[src/rtl/ecg_layer_sequencer.sv]
// ---------------------------------------------------------------------------
// ecg_layer_sequencer
//
// Descriptor-driven layer sequencer for the ECG CNN accelerator. Walks a small
// table of CONV / POOL / FC descriptors and, for each layer, issues
// taps*outs feature/weight buffer reads. It streams the returned xin/win
// pairs to the PE under pe_ready backpressure and drives the per-layer
// datapath selects for the ReLU / MaxPooling / ControlBuffer / Softmax stages.
//
// Ports
//   clk, rst_n            clock, synchronous active-low reset
//   cfg_we/idx/data       descriptor table write port (IDLE only)
//   start                 launch the sequence at slot 0 (IDLE only)
//   busy, done, cfg_err   sequence status; cfg_err pulses with done when
//                         slot 0 holds END
//   rd_en, x_addr, w_addr buffer read strobe and addresses
//   x_rdata, w_rdata      buffer data, valid the cycle after rd_en
//   xin, win, pe_valid    pair to the PE (data masked to 0 when not valid)
//   pe_ready              PE accepts a pair in the following cycle
//   out_strobe            marks the last tap of each output
//   layer_idx             current descriptor slot
//   S1..S6, accumulate_en, softmax_en, store_en   datapath controls
//
// Descriptor: [31:30] op, [29:25] taps, [24:15] outs,
//             [14:8] {S1,S2,S3,S5[1:0],S6[1:0]}, [7] store_en, [6:0] reserved
// ---------------------------------------------------------------------------
module ecg_layer_sequencer #(
    parameter int N          = 16,
    parameter int AW         = 10,
    parameter int MAX_LAYERS = 8,
    localparam int LW        = (MAX_LAYERS > 1) ? $clog2(MAX_LAYERS) : 1
) (
    input  logic          clk,
    input  logic          rst_n,
    input  logic          cfg_we,
    input  logic [LW-1:0] cfg_idx,
    input  logic [31:0]   cfg_data,
    input  logic          start,
    output logic          busy,
    output logic          done,
    output logic          cfg_err,
    output logic          rd_en,
    output logic [AW-1:0] x_addr,
    output logic [AW-1:0] w_addr,
    input  logic [N-1:0]  x_rdata,
    input  logic [N-1:0]  w_rdata,
    output logic [N-1:0]  xin,
    output logic [N-1:0]  win,
    output logic          pe_valid,
    input  logic          pe_ready,
    output logic          out_strobe,
    output logic [LW-1:0] layer_idx,
    output logic          S1,
    output logic          S2,
    output logic          S3,
    output logic [1:0]    S5,
    output logic [1:0]    S6,
    output logic          accumulate_en,
    output logic          softmax_en,
    output logic          store_en
);

    typedef enum logic [2:0] {
        ST_IDLE,
        ST_LOAD,
        ST_RUN,
        ST_DRAIN,
        ST_DONE
    } state_e;

    typedef enum logic [1:0] {
        OP_END  = 2'd0,
        OP_CONV = 2'd1,
        OP_POOL = 2'd2,
        OP_FC   = 2'd3
    } op_e;

    // Reserved descriptor bits are never stored.
    logic unused_reserved;
    assign unused_reserved = ^cfg_data[6:0];

    // ------------------------------------------------------------------
    // State
    // ------------------------------------------------------------------
    state_e          state_q;
    logic [31:7]     desc_q [MAX_LAYERS];
    logic [LW-1:0]   layer_q;
    op_e             op_q;
    logic [4:0]      taps_q;
    logic [9:0]      outs_q;
    logic [6:0]      flags_q;
    logic            store_q;
    logic [4:0]      tap_cnt_q;
    logic [9:0]      out_cnt_q;
    logic [AW-1:0]   w_cnt_q;
    logic            err_q;
    logic            pe_valid_q;
    logic            strobe_q;

    // ------------------------------------------------------------------
    // Descriptor decode for the slot being loaded. The table entry is read
    // live during LOAD so a write in the start cycle is already visible.
    // ------------------------------------------------------------------
    logic [31:7] ld_desc;
    op_e         ld_op;
    logic [4:0]  ld_taps;
    logic [9:0]  ld_outs;

    // NOTE: every always_comb output gets a default first so no path can
    // leave it unassigned and infer a latch.
    always_comb begin
        ld_desc = desc_q[layer_q];
        ld_op   = op_e'(ld_desc[31:30]);
        ld_taps = ld_desc[29:25];
        ld_outs = ld_desc[24:15];
        if (ld_op == OP_POOL) begin
            ld_taps = 5'd2;              // pooling window is always a pair
        end else if (ld_taps == 5'd0) begin
            ld_taps = 5'd1;
        end
        if (ld_outs == 10'd0) begin
            ld_outs = 10'd1;
        end
    end

    logic issue;
    logic last_tap;
    logic last_out;

    assign issue    = (state_q == ST_RUN) && pe_ready;
    assign last_tap = (tap_cnt_q == taps_q - 5'd1);
    assign last_out = (out_cnt_q == outs_q - 10'd1);

    // ------------------------------------------------------------------
    // Sequencer FSM, descriptor table and output pipeline
    // ------------------------------------------------------------------
    // NOTE: sequential state uses non-blocking assignments only, so every
    // register samples the pre-edge value of every other register.
    always_ff @(posedge clk) begin
        if (!rst_n) begin
            state_q    <= ST_IDLE;
            layer_q    <= '0;
            op_q       <= OP_END;
            taps_q     <= 5'd1;
            outs_q     <= 10'd1;
            flags_q    <= '0;
            store_q    <= 1'b0;
            tap_cnt_q  <= '0;
            out_cnt_q  <= '0;
            w_cnt_q    <= '0;
            err_q      <= 1'b0;
            pe_valid_q <= 1'b0;
            strobe_q   <= 1'b0;
            // NOTE: the table is reset explicitly (all END) because a reset
            // mid-sequence must not leave stale layers behind.
            for (int i = 0; i < MAX_LAYERS; i++) begin
                desc_q[i] <= '0;
            end
        end else begin
            pe_valid_q <= issue;
            strobe_q   <= issue && last_tap;

            case (state_q)
                ST_IDLE: begin
                    if (cfg_we) begin
                        desc_q[cfg_idx] <= cfg_data[31:7];
                    end
                    if (start) begin
                        state_q <= ST_LOAD;
                        layer_q <= '0;
                        w_cnt_q <= '0;
                        err_q   <= 1'b0;
                    end
                end

                ST_LOAD: begin
                    op_q      <= ld_op;
                    taps_q    <= ld_taps;
                    outs_q    <= ld_outs;
                    flags_q   <= ld_desc[14:8];
                    store_q   <= ld_desc[7];
                    tap_cnt_q <= '0;
                    out_cnt_q <= '0;
                    if (ld_op == OP_END) begin
                        state_q <= ST_DONE;
                        if (layer_q == '0) begin
                            err_q <= 1'b1;
                        end
                    end else begin
                        state_q <= ST_RUN;
                    end
                end

                ST_RUN: begin
                    // A stalled cycle leaves every counter untouched.
                    if (pe_ready) begin
                        w_cnt_q <= w_cnt_q + AW'(1);
                        if (last_tap) begin
                            tap_cnt_q <= '0;
                            if (last_out) begin
                                state_q <= ST_DRAIN;
                            end else begin
                                out_cnt_q <= out_cnt_q + 10'd1;
                            end
                        end else begin
                            tap_cnt_q <= tap_cnt_q + 5'd1;
                        end
                    end
                end

                ST_DRAIN: begin
                    if (layer_q == LW'(MAX_LAYERS - 1)) begin
                        state_q <= ST_DONE;
                    end else begin
                        layer_q <= layer_q + LW'(1);
                        state_q <= ST_LOAD;
                    end
                end

                ST_DONE: begin
                    state_q <= ST_IDLE;
                end

                default: begin
                    state_q <= ST_IDLE;
                end
            endcase
        end
    end

    // ------------------------------------------------------------------
    // Addresses
    // ------------------------------------------------------------------
    always_comb begin
        x_addr = AW'(tap_cnt_q);
        case (op_q)
            OP_CONV: x_addr = AW'(out_cnt_q) + AW'(tap_cnt_q);
            OP_POOL: x_addr = AW'({out_cnt_q, 1'b0}) + AW'(tap_cnt_q);
            default: x_addr = AW'(tap_cnt_q);
        endcase
    end

    assign w_addr = w_cnt_q;
    assign rd_en  = issue;

    // ------------------------------------------------------------------
    // Datapath controls: live descriptor in LOAD, latched copy in RUN/DRAIN
    // ------------------------------------------------------------------
    logic [6:0] ctl_flags;
    logic       ctl_store;
    logic       ctl_fc;

    always_comb begin
        ctl_flags = '0;
        ctl_store = 1'b0;
        ctl_fc    = 1'b0;
        case (state_q)
            ST_LOAD: begin
                ctl_flags = ld_desc[14:8];
                ctl_store = ld_desc[7];
                ctl_fc    = (ld_op == OP_FC);
            end
            ST_RUN, ST_DRAIN: begin
                ctl_flags = flags_q;
                ctl_store = store_q;
                ctl_fc    = (op_q == OP_FC);
            end
            default: ;
        endcase
    end

    assign S1            = ctl_flags[6];
    assign S2            = ctl_flags[5];
    assign S3            = ctl_flags[4];
    assign S5            = ctl_flags[3:2];
    assign S6            = ctl_flags[1:0];
    assign store_en      = ctl_store;
    assign accumulate_en = ctl_fc;
    assign softmax_en    = ctl_fc;

    // ------------------------------------------------------------------
    // Status and PE stream
    // ------------------------------------------------------------------
    assign busy       = (state_q != ST_IDLE);
    assign done       = (state_q == ST_DONE);
    assign cfg_err    = (state_q == ST_DONE) && err_q;
    assign layer_idx  = layer_q;
    assign pe_valid   = pe_valid_q;
    assign out_strobe = strobe_q;
    assign xin        = pe_valid_q ? x_rdata : '0;
    assign win        = pe_valid_q ? w_rdata : '0;

endmodule

[config.mk]
export PLATFORM = ihp-sg13g2
export DESIGN_NAME = ecg_layer_sequencer
export DESIGN_NICKNAME = d
export VERILOG_FILES = /design/src/rtl/ecg_layer_sequencer.sv
export SDC_FILE = /design/constraint.sdc
export NUM_CORES = 1
export LEC_CHECK = 0
export BUFFER_PORTS_ARGS = -buffer_cell sg13g2_buf_2
export CORE_ASPECT_RATIO = 0.6
export CORE_MARGIN = 20
export CORE_UTILIZATION = 45
export DETAILED_ROUTE_END_ITERATION = 12
export GPL_ROUTABILITY_DRIVEN = 0
export MAX_ROUTING_LAYER = Metal4
export PLACE_DENSITY = 0.67
export SLEW_MARGIN = 20
export SYNTH_ARGS = -nofsm -noshare
export SYNTH_HDL_FRONTEND = slang
export SYNTH_SLANG_ARGS = --single-unit
[constraint.sdc]
create_clock -name clk -period 1.85 [get_ports clk]
set_input_delay 0.0925 -clock clk [delete_from_list [all_inputs] [get_ports clk]]
set_output_delay 0.0925 -clock clk [all_outputs]
set_load 0.005 [all_outputs]
==> impl_metrics.yaml, run 1 <==
die:
  full_die_area_um2: 79500
  dieWidth_um: 351
  design.portCount: 143
  fp-row-count: 48
  n_tap_cell: 0
  start_util: 0.463
  die_h_um: 227
  coreArea_um2: 56300
clocking:
  ctsRootBufferMaster: "buf_16"
  cts_tree: "built"
  tritoncts.num_buffers: 42
  clock_tree.htree_level_count: 3
  cts.reportedPaths.clkPinSlew_ns: 0.03
  tritoncts_num_sinks: 262
  ctsLongestPathBuffers: 3
  clk-insertion-delay-late_ns: 0.27
cells_and_area:
  fill_cells: 3037
  seqCellArea_um2: 12800
  area_of_the_multi_input_gates_um2: 11600
  area.growth.synth_to_final_pct: 20.8
  antenna_cells_inserted: 0
  share_of_layout_cells_above_drive_strength_1: 0.124
  net_count_reported_at_finish: 2127
synthesis:
  synth-warning-count: 1
  ys_top_cells_by_area: "dfrbpq_1, nand2_1, o21ai_1"
  synth_area_um2: 26100
  postSynthRegisterBits: 262
  netlist-cell-type-count: 37
  synthesis.area_per_instance_um2: 16.3
  synth-seq-area-share: 0.492
  post_synth_xor_area_fraction: 0.0189
  synthesis.instances: 1597
  synthDominantAreaCellType: "dfrbpq_1"
  synth_simple_gate_area_frac: 0.217
  post-synth-top-area-fraction: 0.492
  dominant_combinational_cell_family_by_area_after_synthesis: "simple AND/OR/NAND/NOR gates"
  yosys-mux-area-fraction: 0.0904
  synth_compound_gate_area_share: 0.117
setup_path:
  critical_path_buf_inv_count: 2
  cp-end-kind: "output pin"
  max_stage_delay_ns: 0.28
  type_of_the_setup_path_with_the_least_slack: "reg -> out"
  wp_data_arrival_ns: 1.64
  crit_required_ns: 1.76
  critPathTopFamily: "compound AO/OA/AOI/OAI gates"
  ff2ff_setup_slack_ns: 0.15
  worstPathCellList: "a22oi_1 -> nor3_1 -> a21oi_2 -> o21ai_1 -> buf_2 -> nand4_1 -> o21ai_1 -> or2_1 -> buf_2"
  crit_fanout: 8
  slowest_stage: "dfrbpq_1"
  startpoint_type: "flop"
timing:
  hold_violations: 0
  timing.max_slew.rel_slack: 0.884
  setup-violations-final: 0
  hold_slack_ns: 0.0445
  layout_min_cycle_time_ns: 1.73
  finClkSkew_ns: 0.00517
  setup-tns-final_ns: 0
  worstMarginPinSlew_ns: 0.290
  fanout_violations: 0
  max_freq_ghz: 0.579
  final_max_slew_viol_count: 0
  period_share: 0.934
placed_design:
  port-buffer-count: 135
  place_hpwl_um: 41600
drt:
  route.detailed.wl_per_inst_um: 26.1
  detail_route.drc_violations: 0
  number_of_drc_markers_in_iteration_0: 433
  detail_route.vias_per_cell: 5.65
  postRouteWirelength_um: 53700
  ant_nets: 0
  detailedRoute.firstPassIterationCount: 4
  route.vias.total: 11700
pwr:
  total_leakage_power_nw: 1730
  vdd_ir_drop_max_mv: 41.5
  pwr_density_cell_nw_per_um2: 450
  finalPower_mw: 14.2
global_routing:
  global_route_wire_length_before_repair_um: 83800
  grt_overall_usage: 0.121
  number_of_global_route_vias_before_repair: 12400
  grt_antenna_before_repair: 0
  grt_start_max_net_pins: 9
  overflow: 0
job:
  max_cap_violations: 0
min_path:
  worst_hold_path_type: "in -> reg"
outcome:
  outcome: "finished clean"
## Yosys cell counts
library cell	number
a21o_1	12
a21o_2	2
a21oi_1	55
a221oi_1	6
a22oi_1	13
and2_1	49
and3_1	9
and4_1	1
and4_2	2
buf_1	98
buf_2	56
buf_4	8
buf_8	10
dfrbpq_1	262
inv_1	16
inv_2	3
inv_4	1
mux2_1	24
mux2_2	1
mux4_1	50
nand2_1	444
nand2b_1	18
nand3_1	30
nand3b_1	13
nand4_1	12
nor2_1	71
nor2_2	1
nor2b_1	15
nor2b_2	1
nor3_1	27
nor4_1	7
nor4_2	2
o21ai_1	237
or2_1	6
tiehi	1
xnor2_1	24
xor2_1	10
## tightest hold or removal path: cells and delay by family
| kind | cells | cell delay, ns |
|---|---|---|
| buffers and inverters | 1 | 0.10 |
| and+or+nand+nor | 1 | 0.05 |
| AOI/OAI and AO/OA | 1 | 0.04 |
## kinds of logic (layout without fill, tap and decap cells)
kind of cell / Yosys count / count (layout)
multiplexers: 75 / 75
buffers and inverters: 192 / 395
AO/OA/AOI/OAI: 325 / 325
other: 1 / 262
flip-flops: 262 / 262
AND/OR/NAND/NOR: 708 / 708
XOR/XNOR: 34 / 34
## power by group
| group | internal, mW | switching [mW] |
|---|---|---|
| registers | 7.83 | 0.0554 |
| logic | 0.211 | 0.428 |
| clock network | 3.85 | 1.81 |
| total | 11.9 | 2.30 |
## registers in the layout (all words and copies together) (netlist names), 2 cells and up, named ones only
| name | flops |
|---|---|
| out_cnt_q | 10 |
| tap_cnt_q | 5 |
| desc_q | 200 |
| taps_q | 5 |
| w_addr | 10 |
| layer_idx | 3 |
| state_q | 3 |
| flags_q | 7 |
| outs_q | 10 |
| op_q | 2 |
## worst paths after layout
| path | from | end | cells after the start |
|---|---|---|---|
| worst max-delay path | tap_cnt_q[0] | x_addr[7] | 9 |
| worst min-delay path | cfg_data[10] | desc_q[2][3] | 3 |
| worst max register to register | outs_q[1] | out_cnt_q[0] | 10 |
| worst min register to register | desc_q[5][3] | desc_q[5][3] | 2 |
## layer usage
layer	up-vias	wire (µm)	track usage
Metal5	-	0	-
Metal4	0	724	0.000910
Metal3	135	24400	0.147
Metal2	5267	28600	0.207
Metal1	6249	-	-
## metrics by stage
stage,util,std cells,setup WS [ns],instance area [µm²]
final,0.559,2061,0.122,31500
after global routing,0.559,2061,-0.00599,31500
after CTS,0.558,2056,0.00363,31400
after detailed placement,0.517,2003,0.0868,29100
after global placement,0.517,2003,0.169,29100
after floorplan,-,1858,0.300,28000
## final cells by class
class	count	area share
inverter	20	0.00380
tie	262	0.0603
clock inverter	1	0.000230
sequential	262	0.407
clock buffer	49	0.0705
timing repair buffer	325	0.0893
multi-input combinational	1142	0.368
## layout by cell type (no fill, tap or decap), types with 5 or more instances in the layout
master    count
nor3_1       25
and3_1        9
a21o_1       12
dfrbpq_1    258
xnor2_1      24
xor2_1       10
and2_1       49
nor2_1       71
a21oi_1      50
buf_4         7
nand4_1      12
buf_16       50
nand3b_1     13
a22oi_1      13
mux2_1       24
tiehi       262
nand3_1      30
nor4_1        7
o21ai_1     237
nand2_1     444
inv_1        16
nor2b_1      15
a221oi_1      6
buf_1       143
buf_2       170
mux4_1       50
or2_1         6
a21oi_2       5
nand2b_1     18
## repair_timing
item,4_1_cts,5_1_grt
setup buffers,2,5
gates resized for setup,3,16
endpoints found under the setup margin,8,82
hold endpoints to repair,1,0
pin swaps,1,4
hold buffers,1,0
No activity file was read; power rests on OpenSTA's default activity.
==> run 2: changes to the inputs <==
--- a/config.mk
+++ b/config.mk
@@ -6,13 +6,15 @@
 export NUM_CORES = 1
 export LEC_CHECK = 0
 export BUFFER_PORTS_ARGS = -buffer_cell sg13g2_buf_2
+export CELL_PAD_IN_SITES_DETAIL_PLACEMENT = 1
+export CELL_PAD_IN_SITES_GLOBAL_PLACEMENT = 2
 export CORE_ASPECT_RATIO = 0.6
 export CORE_MARGIN = 20
-export CORE_UTILIZATION = 45
+export CORE_UTILIZATION = 40
 export DETAILED_ROUTE_END_ITERATION = 12
 export GPL_ROUTABILITY_DRIVEN = 0
 export MAX_ROUTING_LAYER = Metal4
-export PLACE_DENSITY = 0.67
+export PLACE_DENSITY = 0.84
 export SLEW_MARGIN = 20
 export SYNTH_ARGS = -nofsm -noshare
 export SYNTH_HDL_FRONTEND = slang
==> run 2 against run 1 <==
Via count is 0.34% higher. Clock skew hardly changed. Maximum frequency is 0.58% lower. Routed wire length is 11% higher. Flip-flop and latch count stayed put. Worst setup slack worse by 0.010 ns. Global-route usage hardly changed. Combinational power is 3.6% higher. Die area is 11% higher. Cell count is 0.53% higher. Power is 0.47% higher. Highest routed layer unchanged.
==> impl_metrics.yaml, run 2 (same netlist as run 1, synthesis figures left out) <==
min_path:
  hold_path_startpoint: "cfg_data[15]"
  worst_hold_path_type: "in -> reg"
  min_delay_path_depth: 3
timing:
  fanout_violations: 0
  worstMarginPinSlew_ns: 0.364
  hold_violations: 0
  final_max_slew_viol_count: 0
  period_share: 0.940
  finClkSkew_ns: 0.00538
  max_freq_ghz: 0.575
  setup-tns-final_ns: 0
  layout_min_cycle_time_ns: 1.74
  setup-violations-final: 0
  timing.max_slew.rel_slack: 0.855
  worst_slack_ns: 0.112
global_routing:
  overflow: 0
  global_route_wire_length_before_repair_um: 91800
  grt_start_max_net_pins: 9
  grt_antenna_before_repair: 0
  grt_overall_usage: 0.120
  number_of_global_route_vias_before_repair: 12900
clocking:
  clk-insertion-delay-late_ns: 0.27
  cts_tree: "built"
  ctsLongestPathBuffers: 3
  clock_tree.htree_level_count: 3
  tritoncts_num_sinks: 262
  tritoncts.num_buffers: 42
  ctsRootBufferMaster: "buf_16"
  cts.reportedPaths.clkPinSlew_ns: 0.02
setup_path:
  critPathTopFamily: "buffers and inverters"
  max_stage_delay_ns: 0.23
  crit_required_ns: 1.99
  cp-end-kind: "flop"
  worstPathCellList: "nor3_1 -> buf_1 -> nand4_1 -> buf_1 -> nor2_1 -> buf_1 -> buf_2 -> nand2_1 -> o21ai_1"
  timing.critical_path.depth: 9
  ff_to_ff_path_depth: 9
  startpoint_type: "flop"
  critPathMostFrequentCell: "buf_1"
  wp_data_arrival_ns: 1.88
  type_of_the_setup_path_with_the_least_slack: "reg -> reg"
  critical_path_buf_inv_count: 4
  r2r_start: "state_q[1]"
  slowest_stage: "dfrbpq_1"
  worst_setup_path_startpoint: "state_q[1]"
  crit_fanout: 8
die:
  n_tap_cell: 0
  fp-row-count: 51
  full_die_area_um2: 88000
  die_h_um: 238
  coreArea_um2: 63500
  start_util: 0.411
  design.portCount: 143
  dieWidth_um: 370
cells_and_area:
  antenna_cells_inserted: 0
  largest_register_ffs: 200
  registers.top_by_ff_count: "desc_q"
  post_layout_nonfiller_instances: 2072
  area_of_the_multi_input_gates_um2: 11600
  utilization: 0.498
  share_of_layout_cells_above_drive_strength_1: 0.125
  layout_commonest_cell: "nand2_1"
  area.growth.synth_to_final_pct: 21.2
  net_count_reported_at_finish: 2138
  seqCellArea_um2: 12800
  layout_common_cells: "nand2_1, tiehi, dfrbpq_1"
  fill_cells: 4247
job:
  max_cap_violations: 0
outcome:
  outcome: "finished clean"
placed_design:
  place_ws_ns: 0.0988
  port-buffer-count: 135
  dpl.cell_count: 2016
  place_hpwl_um: 46800
drt:
  postRouteWirelength_um: 59700
  routed-wl-metal4_um: 758
  detail_route.drc_violations: 0
  detailedRoute.firstPassIterationCount: 4
  wl_metal2_um: 31200
  detail_route.vias_per_cell: 5.64
  number_of_drc_markers_in_iteration_0: 519
  metal3RoutedLength_um: 27700
  route.detailed.wl_per_inst_um: 28.8
  route.vias.total: 11700
  ant_nets: 0
  highest-signal-layer: "Metal4"
pwr:
  total_leakage_power_nw: 1970
  pwr_density_cell_nw_per_um2: 451
  vdd_ir_drop_max_mv: 30.0
  finalPower_mw: 14.3
[run 2: final timing paths]
| check | endpoint | slack (ns) |
|---|---|---|
| max | desc_q[7][0] | 0.11 |
| min | desc_q[6][8] | 0.05 |
| max reg2reg | desc_q[7][0] | 0.11 |
| min reg2reg | err_q | 0.28 |
[run 2: worst reg2reg max path, stage by stage (launching register included)]
cell and delay [ns]:
dfrbpq_1 0.23, nor3_1 0.19, buf_1 0.17, nand4_1 0.21, buf_1 0.14, nor2_1 0.14, buf_1 0.21, buf_2 0.19
nand2_1 0.09, o21ai_1 0.04
[run 2: per-layer routing]
metal,up-vias,track usage
Metal1,6299,-
Metal2,5281,0.205
Metal3,111,0.149
Metal4,0,0.000143
Metal5,-,-
[run 2: area by class of cell]
cell class | instances | area share
flip-flops and latches | 262 | 0.406
clock buffers | 49 | 0.0703
multi-input cells | 1142 | 0.367
clock inverters | 1 | 0.000229
tie cells | 262 | 0.0601
inverters | 20 | 0.00379
repair buffers | 336 | 0.0928
[run 2: power by group]
group          total [mW]  internal [mW]  switching [mW]
clock                5.71           3.85            1.86
sequential           7.89           7.83          0.0582
combinational       0.662          0.219           0.442
[run 2: metrics by stage]
stage               hold WS, ns  cell area [µm²]
floorplan                 0.243            28000
global placement          0.275            29300
detailed placement        0.283            29300
CTS                     0.00388            31500
global route             0.0138            31600
finish                   0.0473            31600
[run 2: repair_timing]
item | 4_1_cts | 5_1_grt
gates resized for setup | 5 | 20
hold buffers | 1 | 0
setup endpoints to repair | 7 | 77
hold endpoints to repair | 3 | 0
pin swaps | 0 | 6
setup buffers | 0 | 5
